[src/rtl/fp_single_pkg.sv]
// Shared constants and types for the single-precision multiplier.
// Field widths, FSM state encoding and small operand helpers.
package fp_single_pkg;

   localparam int EXP_W   = 8;
   localparam int MAN_W   = 23;
   localparam int BIAS    = 127;
   localparam int EXP_MAX = 255;
   localparam int SIG_W   = MAN_W + 1;
   localparam int PROD_W  = 2 * SIG_W;
   localparam int CNT_W   = 5;

   typedef enum logic [1:0] {
      IDLE,
      MULT,
      NORM,
      DONE
   } state_t;

   typedef struct packed {
      logic             sign;
      logic [EXP_W-1:0] exp;
      logic [MAN_W-1:0] man;
   } fp_t;

   // Denormals are flushed, so a zero exponent field means zero.
   function automatic logic is_zero(input fp_t x);
      return (x.exp == '0);
   endfunction

   function automatic logic [SIG_W-1:0] significand(input fp_t x);
      return {1'b1, x.man};
   endfunction

endpackage

[src/rtl/integer_multiply.sv]
// Sequential 24x24 -> 48 shift-add multiplier, one multiplier bit per cycle.
// done is high during the cycle whose closing edge performs the last step.
module integer_multiply
   import fp_single_pkg::*;
(
   input  logic              clk,
   input  logic              rst,
   input  logic              start,
   input  logic [SIG_W-1:0]  mcand,
   input  logic [SIG_W-1:0]  mplier,
   output logic              done,
   output logic [PROD_W-1:0] product
);

   localparam logic [CNT_W-1:0] LAST = CNT_W'(SIG_W - 1);

   logic [SIG_W-1:0]  mcand_q;
   logic [PROD_W-1:0] acc_q;
   logic [CNT_W-1:0]  cnt_q;
   logic              busy_q;
   logic [SIG_W:0]    sum;

   // Upper half accumulates; the multiplier drains out of the lower half.
   always_comb begin
      sum = {1'b0, acc_q[PROD_W-1:SIG_W]};
      if (acc_q[0]) begin
         sum = sum + {1'b0, mcand_q};
      end
   end

   assign done    = busy_q && (cnt_q == LAST);
   assign product = acc_q;

   always_ff @(posedge clk) begin
      if (rst) begin
         mcand_q <= '0;
         acc_q   <= '0;
         cnt_q   <= '0;
         busy_q  <= 1'b0;
      end else if (start) begin
         mcand_q <= mcand;
         acc_q   <= {{SIG_W{1'b0}}, mplier};
         cnt_q   <= '0;
         busy_q  <= 1'b1;
      end else if (busy_q) begin
         acc_q <= {sum, acc_q[SIG_W-1:1]};
         if (done) begin
            cnt_q  <= '0;
            busy_q <= 1'b0;
         end else begin
            cnt_q <= cnt_q + 1'b1;
         end
      end
   end

endmodule

[src/rtl/single_multiply.sv]
// IEEE-754 single-precision multiply: truncating, flush-to-zero, no NaN.
// Top FSM sequences operand capture, the shift-add core and normalisation.
module single_multiply
   import fp_single_pkg::*;
(
   input  logic        clk,
   input  logic        rst,
   input  logic        in_valid,
   output logic        in_ready,
   input  logic [31:0] a,
   input  logic [31:0] b,
   output logic        out_valid,
   output logic [31:0] c
);

   localparam logic signed [9:0] BIAS_S = 10'(BIAS);
   localparam logic signed [9:0] EMAX_S = 10'(EXP_MAX);

   state_t            state_q;
   state_t            state_d;
   fp_t               a_f;
   fp_t               b_f;
   logic              accept;
   logic              mul_done;
   logic [PROD_W-1:0] prod;

   logic              sign_q;
   logic              zero_q;
   logic [EXP_W-1:0]  ea_q;
   logic [EXP_W-1:0]  eb_q;
   logic [31:0]       c_q;

   logic              adj;
   logic [MAN_W-1:0]  man_n;
   logic signed [9:0] e_sum;
   logic              flush;
   logic              ovf;
   logic [31:0]       c_d;
   logic              unused_lo;

   assign a_f       = fp_t'(a);
   assign b_f       = fp_t'(b);
   assign in_ready  = (state_q == IDLE);
   assign out_valid = (state_q == DONE);
   assign accept    = in_valid && in_ready;
   assign c         = c_q;
   assign unused_lo = ^prod[MAN_W-1:0];

   integer_multiply u_imul (
      .clk     (clk),
      .rst     (rst),
      .start   (accept),
      .mcand   (significand(a_f)),
      .mplier  (significand(b_f)),
      .done    (mul_done),
      .product (prod)
   );

   always_ff @(posedge clk) begin
      if (rst) begin
         sign_q <= 1'b0;
         zero_q <= 1'b0;
         ea_q   <= '0;
         eb_q   <= '0;
      end else if (accept) begin
         sign_q <= a_f.sign ^ b_f.sign;
         zero_q <= is_zero(a_f) || is_zero(b_f);
         ea_q   <= a_f.exp;
         eb_q   <= b_f.exp;
      end
   end

   always_ff @(posedge clk) begin
      if (rst) begin
         state_q <= IDLE;
      end else begin
         state_q <= state_d;
      end
   end

   always_comb begin
      state_d = state_q;
      unique case (state_q)
         IDLE: if (in_valid) state_d = MULT;
         MULT: if (mul_done) state_d = NORM;
         NORM: state_d = DONE;
         DONE: state_d = IDLE;
      endcase
   end

   // Product of two [1,2) significands lies in [1,4): at most one shift.
   always_comb begin
      adj   = prod[PROD_W-1];
      man_n = adj ? prod[PROD_W-2 -: MAN_W] : prod[PROD_W-3 -: MAN_W];
      e_sum = $signed({2'b00, ea_q}) + $signed({2'b00, eb_q})
            - BIAS_S + $signed({9'd0, adj});
      flush = zero_q || (e_sum <= 10'sd0);
      ovf   = !flush && (e_sum >= EMAX_S);
      c_d   = {sign_q, e_sum[EXP_W-1:0], man_n};
      unique case (1'b1)
         flush:   c_d = {sign_q, 31'b0};
         ovf:     c_d = {sign_q, 8'hFF, 23'b0};
         default: c_d = {sign_q, e_sum[EXP_W-1:0], man_n};
      endcase
   end

   always_ff @(posedge clk) begin
      if (rst) begin
         c_q <= '0;
      end else if (state_q == NORM) begin
         c_q <= c_d;
      end
   end

endmodule

[config.mk]
export PLATFORM = ihp-sg13g2
export DESIGN_NAME = single_multiply
export DESIGN_NICKNAME = d
export VERILOG_FILES = /design/src/rtl/fp_single_pkg.sv /design/src/rtl/integer_multiply.sv /design/src/rtl/single_multiply.sv
export SDC_FILE = /design/constraint.sdc
export NUM_CORES = 1
export LEC_CHECK = 0
export BUFFER_PORTS_ARGS = -buffer_cell sg13g2_buf_4
export CAP_MARGIN = 10
export CORE_MARGIN = 17
export CORE_UTILIZATION = 25
export CTS_CLUSTER_DIAMETER = 120
export DETAILED_ROUTE_END_ITERATION = 8
export GPL_TIMING_DRIVEN = 0
export PLACE_DENSITY = 0.45
export SYNTH_ARGS = -nofsm -noshare
export SYNTH_HDL_FRONTEND = slang
export SYNTH_SLANG_ARGS = --single-unit
export TNS_END_PERCENT = 30
[constraint.sdc]
create_clock -name clk -period 4.6 [get_ports clk]
set_input_delay 0.23 -clock clk [delete_from_list [all_inputs] [get_ports clk]]
set_output_delay 0.23 -clock clk [all_outputs]
set_load 0.03 [all_outputs]
---- Word level (Yosys, flattened, before mapping) ----
Index checks and enable logic that the tools add are counted.
operators by class
  reductions and logical operators ........ 12
  shift operators ......................... 0
  divide/modulo/power cells ............... 0
  multiply operators ...................... 0
  bitwise logic cells ..................... 1
  mux-type cells .......................... 12
  $add $sub $neg .......................... 5
  eq/ne operators ......................... 6
  magnitude comparators ................... 2
operators with widths
  cell                                                  number
  one-hot mux 31 bit (2 select lines)                   1
  2-to-1 mux 24 bit                                     2
  adder 24 x 24 -> 25 bit                               1
  2-to-1 mux 25 bit                                     1
  2-to-1 mux 23 bit                                     1
  zero test 8 bit                                       2
  adder 10 x 2 -> 10 bit                                1
  >= comparator 10 x 9 -> 1 bit, second input constant  1
  <= comparator 10 x 1 -> 1 bit, second input constant  1
  subtractor 9 x 7 -> 10 bit, second input constant     1
  adder 8 x 8 -> 9 bit                                  1
  one-hot mux 2 bit (4 select lines)                    1
  adder 5 x 1 -> 5 bit, second input constant           1
  == test 5 bit, second input constant                  1
  2-to-1 mux 5 bit                                      1
  == test 2 bit, second input constant                  2
  2-to-1 mux 2 bit                                      2
  inequality test 2 bit, second input constant          2
  logical AND 1 bit                                     3
  2-to-1 mux 1 bit                                      3
  == test 2 x 1 -> 1 bit, second input constant         1
  zero test 2 bit                                       1
  logical OR 1 bit                                      2
  AND reduction 2 bit                                   1
  other kinds (4)                                       4
word-level totals
  memory bits (writable) .................. 0
  bits in read-only memories .............. 0
  word-level logic and storage cells ...... 49
  memories ................................ 0
  latch bits .............................. 0
  flip-flop bits (word level) ............. 130
  output and inout bits ................... 34

---- Longest topological paths before layout ----
Gate-level depths: netlist of run 1.
  depth in word-level cells ............... 8
  gate-level depth with buffers ........... 14
  depth with buffers taken out ............ 12

---- Hierarchy ----
A second synthesis of run 1 with hierarchy kept.
second synthesis, totals
  cell total of the unflattened synthesis .. 1102
  area total of the unflattened synthesis .. 15670.6 um^2
modules (own cells, without submodules)
  module            cells an instance  instances  area each (um^2)
  integer_multiply  701                1          9645.1
  single_multiply   401                1          6025.5

---- Worst setup path after synthesis of run 1 ----
OpenSTA, ideal clock, no wires.
  kind .................................... register -> register
  start point ............................. register ea_q[1]
  end point ............................... register c_q[15], in the netlist c[15]
  cell stages (with the launch flop) ...... 15
  path slack .............................. 2.551 ns
  clock period less this slack ............ 2.049 ns
  library setup time ...................... 0.117 ns
  arrival time ............................ 1.933 ns
  cell sequence ........................... dfrbpq_1 -> buf_8 -> nand2_2 -> a21oi_2 -> o21ai_1 -> a21o_2 -> a21o_2 -> a221oi_1 -> mux2_1 -> nor2b_1 -> a22oi_1 -> and3_1 -> nor4_2 -> buf_8 -> a21o_1
between the ends
  cells in the longest elaborated chain, start to end .. 8
  elaborated cells between the ends (all ways) .. 9
RTL lines
  item                                     RTL line                text
  start: declaration                       single_multiply.sv:29   logic [EXP_W-1:0] ea_q;
  start signal: assignment                 single_multiply.sv:68   ea_q <= a_f.exp;
  adder 8 x 8 -> 9 bit (*)                 single_multiply.sv:95   e_sum = $signed({2'b00, ea_q}) + $signed({2'b00, eb_q})
  subtractor 9 x 7 -> 10 bit (*)           single_multiply.sv:96   - BIAS_S + $signed({9'd0, adj});
  adder 10 x 2 -> 10 bit (*)               single_multiply.sv:96
  <= comparator 10 x 1 -> 1 bit            single_multiply.sv:97   flush = zero_q || (e_sum <= 10'sd0);
  logical OR 1 bit                         single_multiply.sv:97
  zero test 1 bit                          single_multiply.sv:98   ovf = !flush && (e_sum >= EMAX_S);
  logical AND 1 bit                        single_multiply.sv:98
  one-hot mux 31 bit (2 select lines) (*)  single_multiply.sv:100  unique case (1'b1)
  end signal: assignment                   single_multiply.sv:109  c_q <= '0;
  end signal: assignment                   single_multiply.sv:111  c_q <= c_d;
  end: declaration                         single_multiply.sv:31   logic [31:0] c_q;
Every way passes the cells marked *; elsewhere a longest branch is shown, timed or not.
A chain may end at the register's enable or synchronous reset.

---- Worst setup path after layout of run 1 ----
  start point ............................. register ea_q[1]
  end point ............................... register c_q[1], in the netlist c[1]
Same word-level chain as after synthesis.

==> summary.md, run 1 <==
| Metric | Value |
|---|---|
| Status | `finished with violations` |
| Failing checks | `max-fanout violations` |
| Worst path required time | `4.85 ns` |
| CTS Buffer Depth | `3` |
| Critical path type | `register to register` |
| GRT Residual Overflow | `0` |
| Full die area | `76800 um^2` |
| Worst-path cell chain | `buf_8 -> nand2_2 -> a21oi_2 -> o21ai_1 -> a21o_2 -> a21o_2 -> a221oi_1 -> mux2_1 -> nor2b_1 -> a22oi_1 -> and3_1 -> nor4_2 -> buf_8 -> buf_1 -> a21o_1` |
| Largest net degree at the start of global routing | `17` |
| Area of the multi-input gates | `7390 um^2` |
| Post-CTS sizing | `0` |
| Cell family with most CP delay | `compound AO/OA/AOI/OAI gates` |
| Peak supply drop | `0.00256 V` |
| NumNets Final | `1421` |
| CP max stage delay | `0.37 ns` |
| Post-Syn Area | `14800 um^2` |
| Post-route DRC | `0` |
| Initial antenna violation count | `0` |
| Min cycle time layout | `2.61 ns` |
| First-pass GRT wire length | `55.7 mm` |
| Worst skew pair latency | `0.37 ns` |
| Average wire per standard cell | `27.2 um` |
| Root buf cell | `buf_8` |
| Slowest cell on crit path | `nor4_2` |
| CORE AREA | `57700 um^2` |
| Area grow syn2layout | `29.7%` |
| Finished Layout Cells | `1354` |
| Post-synth top cells | `150 x nand2_1, 130 x dfrbpq_1, 102 x nor2_1, 91 x a21oi_1, 84 x buf_1` |
| Worst relative slew slack | `0.825` |
| Fraction of layout cells with a size suffix above 1 | `0.130` |
| # H-tree levels | `5` |
| Startpoint Class | `register` |
| FP Rows | `63` |
| Power density cells | `177 nW/um^2` |
| Antenna Diode Count | `0` |
| Leak | `2490 nW` |
| DIE WIDTH | `277 um` |
| Worst slew pin tran | `0.438 ns` |
| Via count | `7545` |
| Most used DFF post-synth | `dfrbpq_1` |
| CTS tree | `built` |
| Clk_skew | `0.00973 ns` |
| Seq/Total Area, Yosys | `0.431` |
| Cells after DPL | `1295` |
| Routed vias/inst | `5.57` |
| CTS Buf Count | `49` |
| 1st-iter DRT viols | `273` |
| Taps Inserted | `0` |
| Grt peak-use layer | `Metal2` |
| Overall Power | `3.39 mW` |
| I/O pin cnt | `101` |
| Buf/Inv on CP | `3` |
| Grt Metal3 use | `0.108` |
| # port buffers | `98` |
| Ys Warns | `1` |
| Gr usage total | `0.0638` |
| Initial Utilization | `0.256` |
| Finish-stage setup viols | `0` |
| Unrepaired setup endpoints after global routing | `false` |
| CP Capture Type | `register` |
| Flip-flop and latch count after synthesis | `130` |
| Final Hold Vio Count | `0` |
| Length of the first detailed-routing pass in iterations | `4` |
| Post-DRT Antenna Nets | `0` |
| Max cap viols | `0` |
| HP Class | `input pin to register` |
| Pins over their fanout limit | `1` |
| WL final | `36.9 mm` |
| Fillers | `3916` |
| Largest area contributor in the netlist | `dfrbpq_1` |
| Avg Cell Area, Syn | `14.6 um^2` |
| Critical Path Fanout Max | `8` |
| Clk pin slew, worst setup/hold paths | `0.03 ns` |
| Overall die height | `277 um` |
| Mapped Cells | `1015` |
| DP HPWL | `29.1 mm` |
| Most frequent cell after synthesis | `nand2_1` |
| Final Max Slew Viols | `0` |
| Num Clock Sinks | `130` |
| Synth unique cells | `37` |
| Synth top area cells | `dfrbpq_1 43%, nand2_1 7.4%, a21oi_1 5.6%` |
| Worst hold slack | `0.0337 ns` |
| Worst R2R Setup Slack | `1.99 ns` |
| Final Cycle Share | `0.566` |
| Placer congestion estimate | `0.508` |
| Vias in the first global route | `7882` |
| Top cell type's share of synthesized area | `0.431` |
| Metal2 usage | `0.147` |
| Fmax | `384 MHz` |
| FF+latch area | `6370 um^2` |
| GR Layer Usage Metal4 | `0.00392` |
| Fin Setup TNS | `0 ns` |
| Final Util | `0.332` |
| WP data arrival | `2.85 ns` |
-- power by group --
group | internal (mW) | switching (mW) | total, mW
registers | 1.60 | 0.0184 | 1.61
clock network | 1.03 | 0.444 | 1.48
logic | 0.122 | 0.181 | 0.302
-- layer usage --
layer | share of wire | up-vias | routed length [um]
Metal5 | 0.00052 | - | 19
Metal4 | 0.030 | 4 | 1100
Metal3 | 0.46 | 107 | 17100
Metal2 | 0.51 | 3348 | 18600
Metal1 | - | 4086 | -
-- final timing paths --
check                           cells past startpoint  startpoint                  to
worst max-delay path                               15     ea_q[1]                c[1]
worst min-delay path                                3       a[17]  u_imul.mcand_q[17]
worst max register to register                     15     ea_q[1]                c[1]
worst min register to register                      2       c[30]               c[30]
-- cells in the final DEF, fill, tap and decap left out, drive strengths merged, types with 8 or more instances in the layout --
master       count
a21o            31
a21oi           94
a221oi          38
a22oi           10
and2            43
buf            299
dfrbpq         130
dlygate4sd3      8
inv             37
mux2            22
nand2          152
nand2b          11
nand3           15
nor2           103
nor2b           31
nor3            40
nor4            15
o21ai           55
or2              8
tiehi          130
xnor2           42
xor2            18
-- final cells by class --
class,count,area share
Buffer,99,0.0430
Tie cell,130,0.0492
Sequential cell,130,0.332
Timing Repair Buffer,159,0.101
Clock inverter,2,0.000568
Inverter,35,0.00994
Clock buffer,49,0.0785
Multi-Input combinational cell,750,0.385
-- registers in the layout, summed over array words and instances, names as in the netlist --
| signal | cells |
|---|---|
| u_imul.cnt_q | 5 |
| u_imul.mcand_q | 24 |
| u_imul.busy_q | 1 |
| state_q | 2 |
| c | 32 |
| ea_q | 8 |
| eb_q | 8 |
| zero_q | 1 |
| sign_q | 1 |
| u_imul.product | 48 |
-- cell families after synthesis --
group | count (synthesis) | synth area share
flops | 130 | 0.431
compound gates | 228 | 0.164
mux | 22 | 0.0270
other cells | 1 | 0.000491
simple gates | 440 | 0.250
xor+xnor | 60 | 0.0589
buf+inv | 134 | 0.0686
-- worst min-delay path: stages --
cell and delay (ns):
buf_4 0.06, nand2_1 0.03, a21oi_1 0.05
-- through the flow --
stage	area, um^2	setup slack, ns
final	19200	1.99
after global routing	19200	1.75
after CTS	19100	1.94
after detailed placement	17500	1.95
after global placement	17100	2.16
after floorplan	15700	2.55
-- what timing repair did --
item                       in CTS  in global routing
setup endpoints to repair       0                  0
hold endpoints to repair        1                  7
hold buffers                    1                  7
setup buffers                   0                  0
(Power assumes the default switching activity.)
==> run 2: changes to the inputs <==
PLACE_DENSITY = 0.47   (was 0.45)
clock period = 2.15 ns   (was 4.6 ns; I/O delays follow)
==> run 2 against run 1 <==
The run still ends with max-fanout violations unresolved. Sequential cell count is the same. Highest routed layer is now Metal4. Die area is the same. Largest power group unchanged. Setup slack lost 2.0 ns. Critical endpoint is now c[22]. Critical path type unchanged.
==> summary.md, run 2 (synthesized netlist as in run 1, its figures left out) <==
| Metric | Value |
|---|---|
| Status | `finished with violations` |
| Failing checks | `max-fanout violations` |
| WP data arrival | `2.39 ns` |
| Root buf cell | `buf_8` |
| First-pass GRT wire length | `56.8 mm` |
| CTS Buf Count | `49` |
| Post-route DRC | `0` |
| FP Rows | `63` |
| # H-tree levels | `5` |
| Length of the first detailed-routing pass in iterations | `4` |
| Power density cells | `357 nW/um^2` |
| Finish-stage setup viols | `0` |
| Hold Crit Start | `rst` |
| Clk pin slew, worst setup/hold paths | `0.02 ns` |
| Worst-path cell chain | `buf_8 -> nand2_2 -> a21oi_2 -> o21ai_1 -> a21o_2 -> a21o_2 -> a221oi_1 -> mux2_1 -> nor2b_1 -> a22oi_1 -> and3_1 -> nor4_2 -> buf_8 -> buf_8 -> buf_16 -> a21o_1` |
| CP Launch Point | `ea_q[1]` |
| Max reg flops | `48` |
| Routed vias/inst | `5.42` |
| Fraction of layout cells with a size suffix above 1 | `0.143` |
| Critical path type | `register to register` |
| Final Max Slew Viols | `0` |
| Largest net degree at the start of global routing | `17` |
| Post-DRT Antenna Nets | `0` |
| CORE AREA | `57700 um^2` |
| Average wire per standard cell | `25.9 um` |
| Final Util | `0.356` |
| Vias in the first global route | `8059` |
| Design area | `20500 um^2` |
| WL final | `37.4 mm` |
| Clk_skew | `0.00930 ns` |
| Placer congestion estimate | `0.508` |
| DP HPWL | `29.0 mm` |
| Antenna Diode Count | `0` |
| Startpoint Class | `register` |
| Commonest cells after routing, fill and taps aside | `158 x buf_1, 150 x nand2_1, 130 x tiehi` |
| Area grow syn2layout | `39.0%` |
| NumNets Final | `1511` |
| CP max stage delay | `0.21 ns` |
| Peak supply drop | `0.00520 V` |
| Max cap viols | `0` |
| DIE WIDTH | `277 um` |
| Worst relative slew slack | `0.862` |
| Final Cycle Share | `0.994` |
| Initial antenna violation count | `0` |
| Most common cell after layout, fill and taps aside | `buf_1` |
| Leak | `2440 nW` |
| Cell Area, Placed | `17500 um^2` |
| 1st-iter DRT viols | `292` |
| Metal4 wire len | `621 um` |
| Via count | `7824` |
| Slowest cell on crit path | `a221oi_1` |
| Final Hold Vio Count | `0` |
| Full die area | `76800 um^2` |
| Overall die height | `277 um` |
| GRT Residual Overflow | `0` |
| Min cycle time layout | `2.14 ns` |
| Pins over their fanout limit | `1` |
| Worst path required time | `2.40 ns` |
| Num Clock Sinks | `130` |
| Unrepaired setup endpoints after global routing | `true` |
| CP Capture Type | `register` |
| WL Metal3 | `16.9 mm` |
| Crit-path most repeated cell | `buf_8` |
| Fillers | `3789` |
| Worst skew pair latency | `0.37 ns` |
| Worst slew pin tran | `0.347 ns` |
| # port buffers | `98` |
| I/O pin cnt | `101` |
| WL Metal2 | `19.9 mm` |
| Taps Inserted | `0` |
| R2r startpoint | `ea_q[1]` |
| CTS tree | `built` |
| Fmax | `468 MHz` |
| Initial Utilization | `0.256` |
| HP Class | `input pin to register` |
| Gr usage total | `0.0647` |
| Critical Path Fanout Max | `8` |
| CTS Buffer Depth | `3` |
## run 2: cell count changes in the layout (fill, tap and decap cells not counted), sizes merged
cell	change
dlygate4sd3	+54
buf	+36
## run 2: what timing repair did
action | 4_1_cts | 5_1_grt
hold buffers | 62 | 0
gates resized for setup | 10 | 20
cloned | 0 | 0
setup buffers | 17 | 20
setup endpoints to repair | 29 | 41
pin swaps | 16 | 22
hold endpoints to repair | 62 | 0
## run 2: report_power, final
| part | switching [mW] | internal (mW) |
|---|---|---|
| combinational | 0.402 | 0.320 |
| sequential | 0.0396 | 3.42 |
| clock | 0.944 | 2.21 |
| total | 1.39 | 5.94 |
## run 2: routing by layer
metal | GRT usage | part of all wire
Metal3 | 0.107 | 0.45
Metal2 | 0.156 | 0.53
Metal5 | 0 | 0
Metal4 | 0.000784 | 0.017
## run 2: final timing paths
check / to / slack [ns] / depth (start not counted)
min reg2reg: c[31] / 0.29 / 2
max: c[22] / 0.01 / 16
max reg2reg: c[22] / 0.01 / 16
min: c[23] / 0.02 / 4
## run 2: stage by stage
stage | setup WS, ns | power, mW | cells | hold WS [ns] | TNS, ns
3_5_place_dp | -0.465 | 4.12 | 1295 | 0.285 | -9.38
5_1_grt | -0.168 | 7.60 | 1444 | 0.0187 | -3.41
4_1_cts | -0.0199 | 7.38 | 1425 | 0.0106 | -0.0314
6_report | 0.0123 | 7.33 | 1444 | 0.0171 | 0
2_1_floorplan | 0.101 | 3.86 | 1144 | 0.213 | 0
3_3_place_gp | -0.264 | 4.09 | 1242 | 0.281 | -6.07
## run 2: worst max-delay path: cells and delay by family (launching register included)
| kind | cells | cell delay, ns |
|---|---|---|
| AOI/OAI and AO/OA | 7 | 0.89 |
| and+or+nand+nor | 4 | 0.39 |
| buffers and inverters | 4 | 0.36 |
| muxes | 1 | 0.20 |
| DFF | 1 | 0.18 |
## run 2: area by class of cell
type	instances	area, um^2	share of cell area
buffer	99	849	0.0413
clock buffer	49	1500	0.0732
clock inverter	2	10.9	0.000530
inverter	35	191	0.00927
multi-input combinational	750	7460	0.363
sequential	130	6370	0.310
tie	130	943	0.0459
timing repair buffer	249	3210	0.156
==> run 3: changes to the inputs <==
--- a/config.mk
+++ b/config.mk
@@ -7,3 +7,3 @@
 export LEC_CHECK = 0
-export BUFFER_PORTS_ARGS = -buffer_cell sg13g2_buf_4
+export BUFFER_PORTS_ARGS = -buffer_cell sg13g2_buf_2
 export CAP_MARGIN = 10
--- a/constraint.sdc
+++ b/constraint.sdc
@@ -3,2 +3,2 @@
 set_output_delay 0.1075 -clock clk [all_outputs]
-set_load 0.03 [all_outputs]
+set_load 0.005 [all_outputs]
==> run 3 against run 2 <==
Non-clock buffer count increased by 5. Clock skew decreased by 0.0036 ns. Worst hold slack improved by 0.0089 ns. The flow finishes with violations (max-fanout violations, negative setup slack). Sequential power about the same.
==> summary.md, run 3 (synthesized netlist as in run 1, its figures left out) <==
| Metric | Value |
|---|---|
| CTS tree | `built` |
| CTS Buf Count | `49` |
| Unrepaired setup endpoints after global routing | `true` |
| FF+latch area | `6370 um^2` |
| Most common cell after layout, fill and taps aside | `buf_1` |
| Largest net degree at the start of global routing | `17` |
| Slowest cell on crit path | `dfrbpq_1` |
| Register share of total power | `0.472` |
| Clk_skew | `0.00574 ns` |
| Antenna Diode Count | `0` |
| Initial antenna violation count | `0` |
| Placer congestion estimate | `0.511` |
| WL final | `37.9 mm` |
| Root buf cell | `buf_8` |
| Via count | `7961` |
| Clock power frac | `0.432` |
| Fillers | `3834` |
| # H-tree levels | `5` |
| GR Layer Usage Metal4 | `0.00286` |
| Routed vias/inst | `5.49` |
| Worst path required time | `2.40 ns` |
| # port buffers | `98` |
| GRT Residual Overflow | `0` |
| Worst relative slew slack | `0.875` |
| Metal2 usage | `0.154` |
| R2r startpoint | `eb_q[0]` |
| WP data arrival | `2.43 ns` |
| Finish-stage setup viols | `17` |
| Critical path type | `register to register` |
| Length of the first detailed-routing pass in iterations | `5` |
| DIE WIDTH | `277 um` |
| Overall Power | `7.31 mW` |
| Grt peak-use layer | `Metal2` |
| Max reg flops | `48` |
| CORE AREA | `57700 um^2` |
| Leak | `2450 nW` |
| Final Cycle Share | `1.01` |
| Post-DRT Antenna Nets | `0` |
| Critical Path Fanout Max | `8` |
| HP Class | `input pin to register` |
| Peak supply drop | `0.0243 V` |
| Sw frac | `0.190` |
| Design area | `20100 um^2` |
| Overall die height | `277 um` |
| Worst-path cell chain | `nor2_2 -> a21oi_2 -> o21ai_1 -> a21o_2 -> a21o_2 -> a221oi_1 -> mux2_1 -> nor2b_1 -> a22oi_1 -> and3_1 -> nor4_2 -> buf_8 -> buf_8 -> buf_16 -> a21o_1` |
| Cell Area, Placed | `17000 um^2` |
| Hold Crit Start | `rst` |
| First-pass GRT wire length | `57.0 mm` |
| I/O pin cnt | `101` |
| Post-route DRC | `0` |
| 1st-iter DRT viols | `284` |
| Commonest cells after routing, fill and taps aside | `160 x buf_1, 150 x nand2_1, 130 x tiehi` |
| Fmax | `460 MHz` |
| Worst hold slack | `0.0260 ns` |
| Area grow syn2layout | `35.7%` |
| Initial Utilization | `0.256` |
| Cells after DPL | `1295` |
| FP Rows | `63` |
| Worst slew pin tran | `0.314 ns` |
| NumNets Final | `1516` |
| Post-placement setup slack | `-0.433 ns` |
| Final Hold Vio Count | `0` |
| CP Launch Point | `eb_q[0]` |
| Average wire per standard cell | `26.2 um` |
| Pins over their fanout limit | `1` |
| Failing checks | `max-fanout violations, negative setup slack` |
| Final worst-path setup slack | `-0.0224 ns` |
| CTS Buffer Depth | `3` |
| Fin Setup TNS | `-0.287 ns` |
| Final Util | `0.347` |
| Startpoint Class | `register` |
| Gr usage total | `0.0650` |
| Taps Inserted | `0` |
| Power density cells | `365 nW/um^2` |
| Status | `finished with violations` |
| Grt Metal3 use | `0.108` |
| CP Capture Type | `register` |
| Full die area | `76800 um^2` |
| Vias in the first global route | `8096` |
| Finished Layout Cells | `1449` |
| CP max stage delay | `0.24 ns` |
| Clk pin slew, worst setup/hold paths | `0.03 ns` |
| Combinational Power Share | `0.096` |
| Num Clock Sinks | `130` |
| DP HPWL | `28.9 mm` |
| Worst skew pair latency | `0.37 ns` |
| Min cycle time layout | `2.17 ns` |
| Max cap viols | `0` |
| Area of the multi-input gates | `7450 um^2` |
| Final Max Slew Viols | `0` |
| Fraction of layout cells with a size suffix above 1 | `0.140` |
| Cell Int Power | `5.92 mW` |
| Psw | `1.39 mW` |
==> run 3: layout make-up <==
cell class | count | area share
Clock buffer | 49 | 0.0750
Tie cell | 130 | 0.0470
Inverter | 35 | 0.00950
Timing Repair Buffer | 254 | 0.136
Clock inverter | 2 | 0.000543
Multi-Input combinational cell | 750 | 0.372
Sequential cell | 130 | 0.318
Buffer | 99 | 0.0427
==> run 3: final timing paths <==
kind,to,slack [ns],depth (start not counted)
worst max-delay path,c[20],-0.02,15
worst min-delay path,c[23],0.03,4
worst max register to register,c[20],-0.02,15
worst min register to register,c[30],0.30,2
==> run 3: critical path, delay by kind of cell (launching register included) <==
kind	cells	cell delay, ns
AOI/OAI and AO/OA	7	0.92
buffers and inverters	3	0.28
DFF	1	0.24
muxes	1	0.21
and+or+nand+nor	4	0.42
==> run 3: power by group through the flow <==
| stage | logic [mW] | registers, mW | clock network [mW] |
|---|---|---|---|
| after floorplan | 0.395 | 3.47 | 0 |
| after global placement | 0.578 | 3.48 | 0 |
| after detailed placement | 0.615 | 3.48 | 0 |
| after CTS | 0.694 | 3.45 | 3.21 |
| after global routing | 0.790 | 3.46 | 3.35 |
| final | 0.702 | 3.46 | 3.16 |
==> run 3: layer usage <==
layer	vias to the layer above	routed length [um]
Metal5	-	15
Metal4	3	1140
Metal3	157	17100
Metal2	3530	19700
Metal1	4271	-
==> run 3: repair_timing <==
action                                  CTS  global route
hold buffers                             64             0
pin swaps                                15            22
endpoints found under the setup margin   29            39
setup buffers                            18            23
gates resized for setup                  10            19
hold endpoints to repair                 63             0
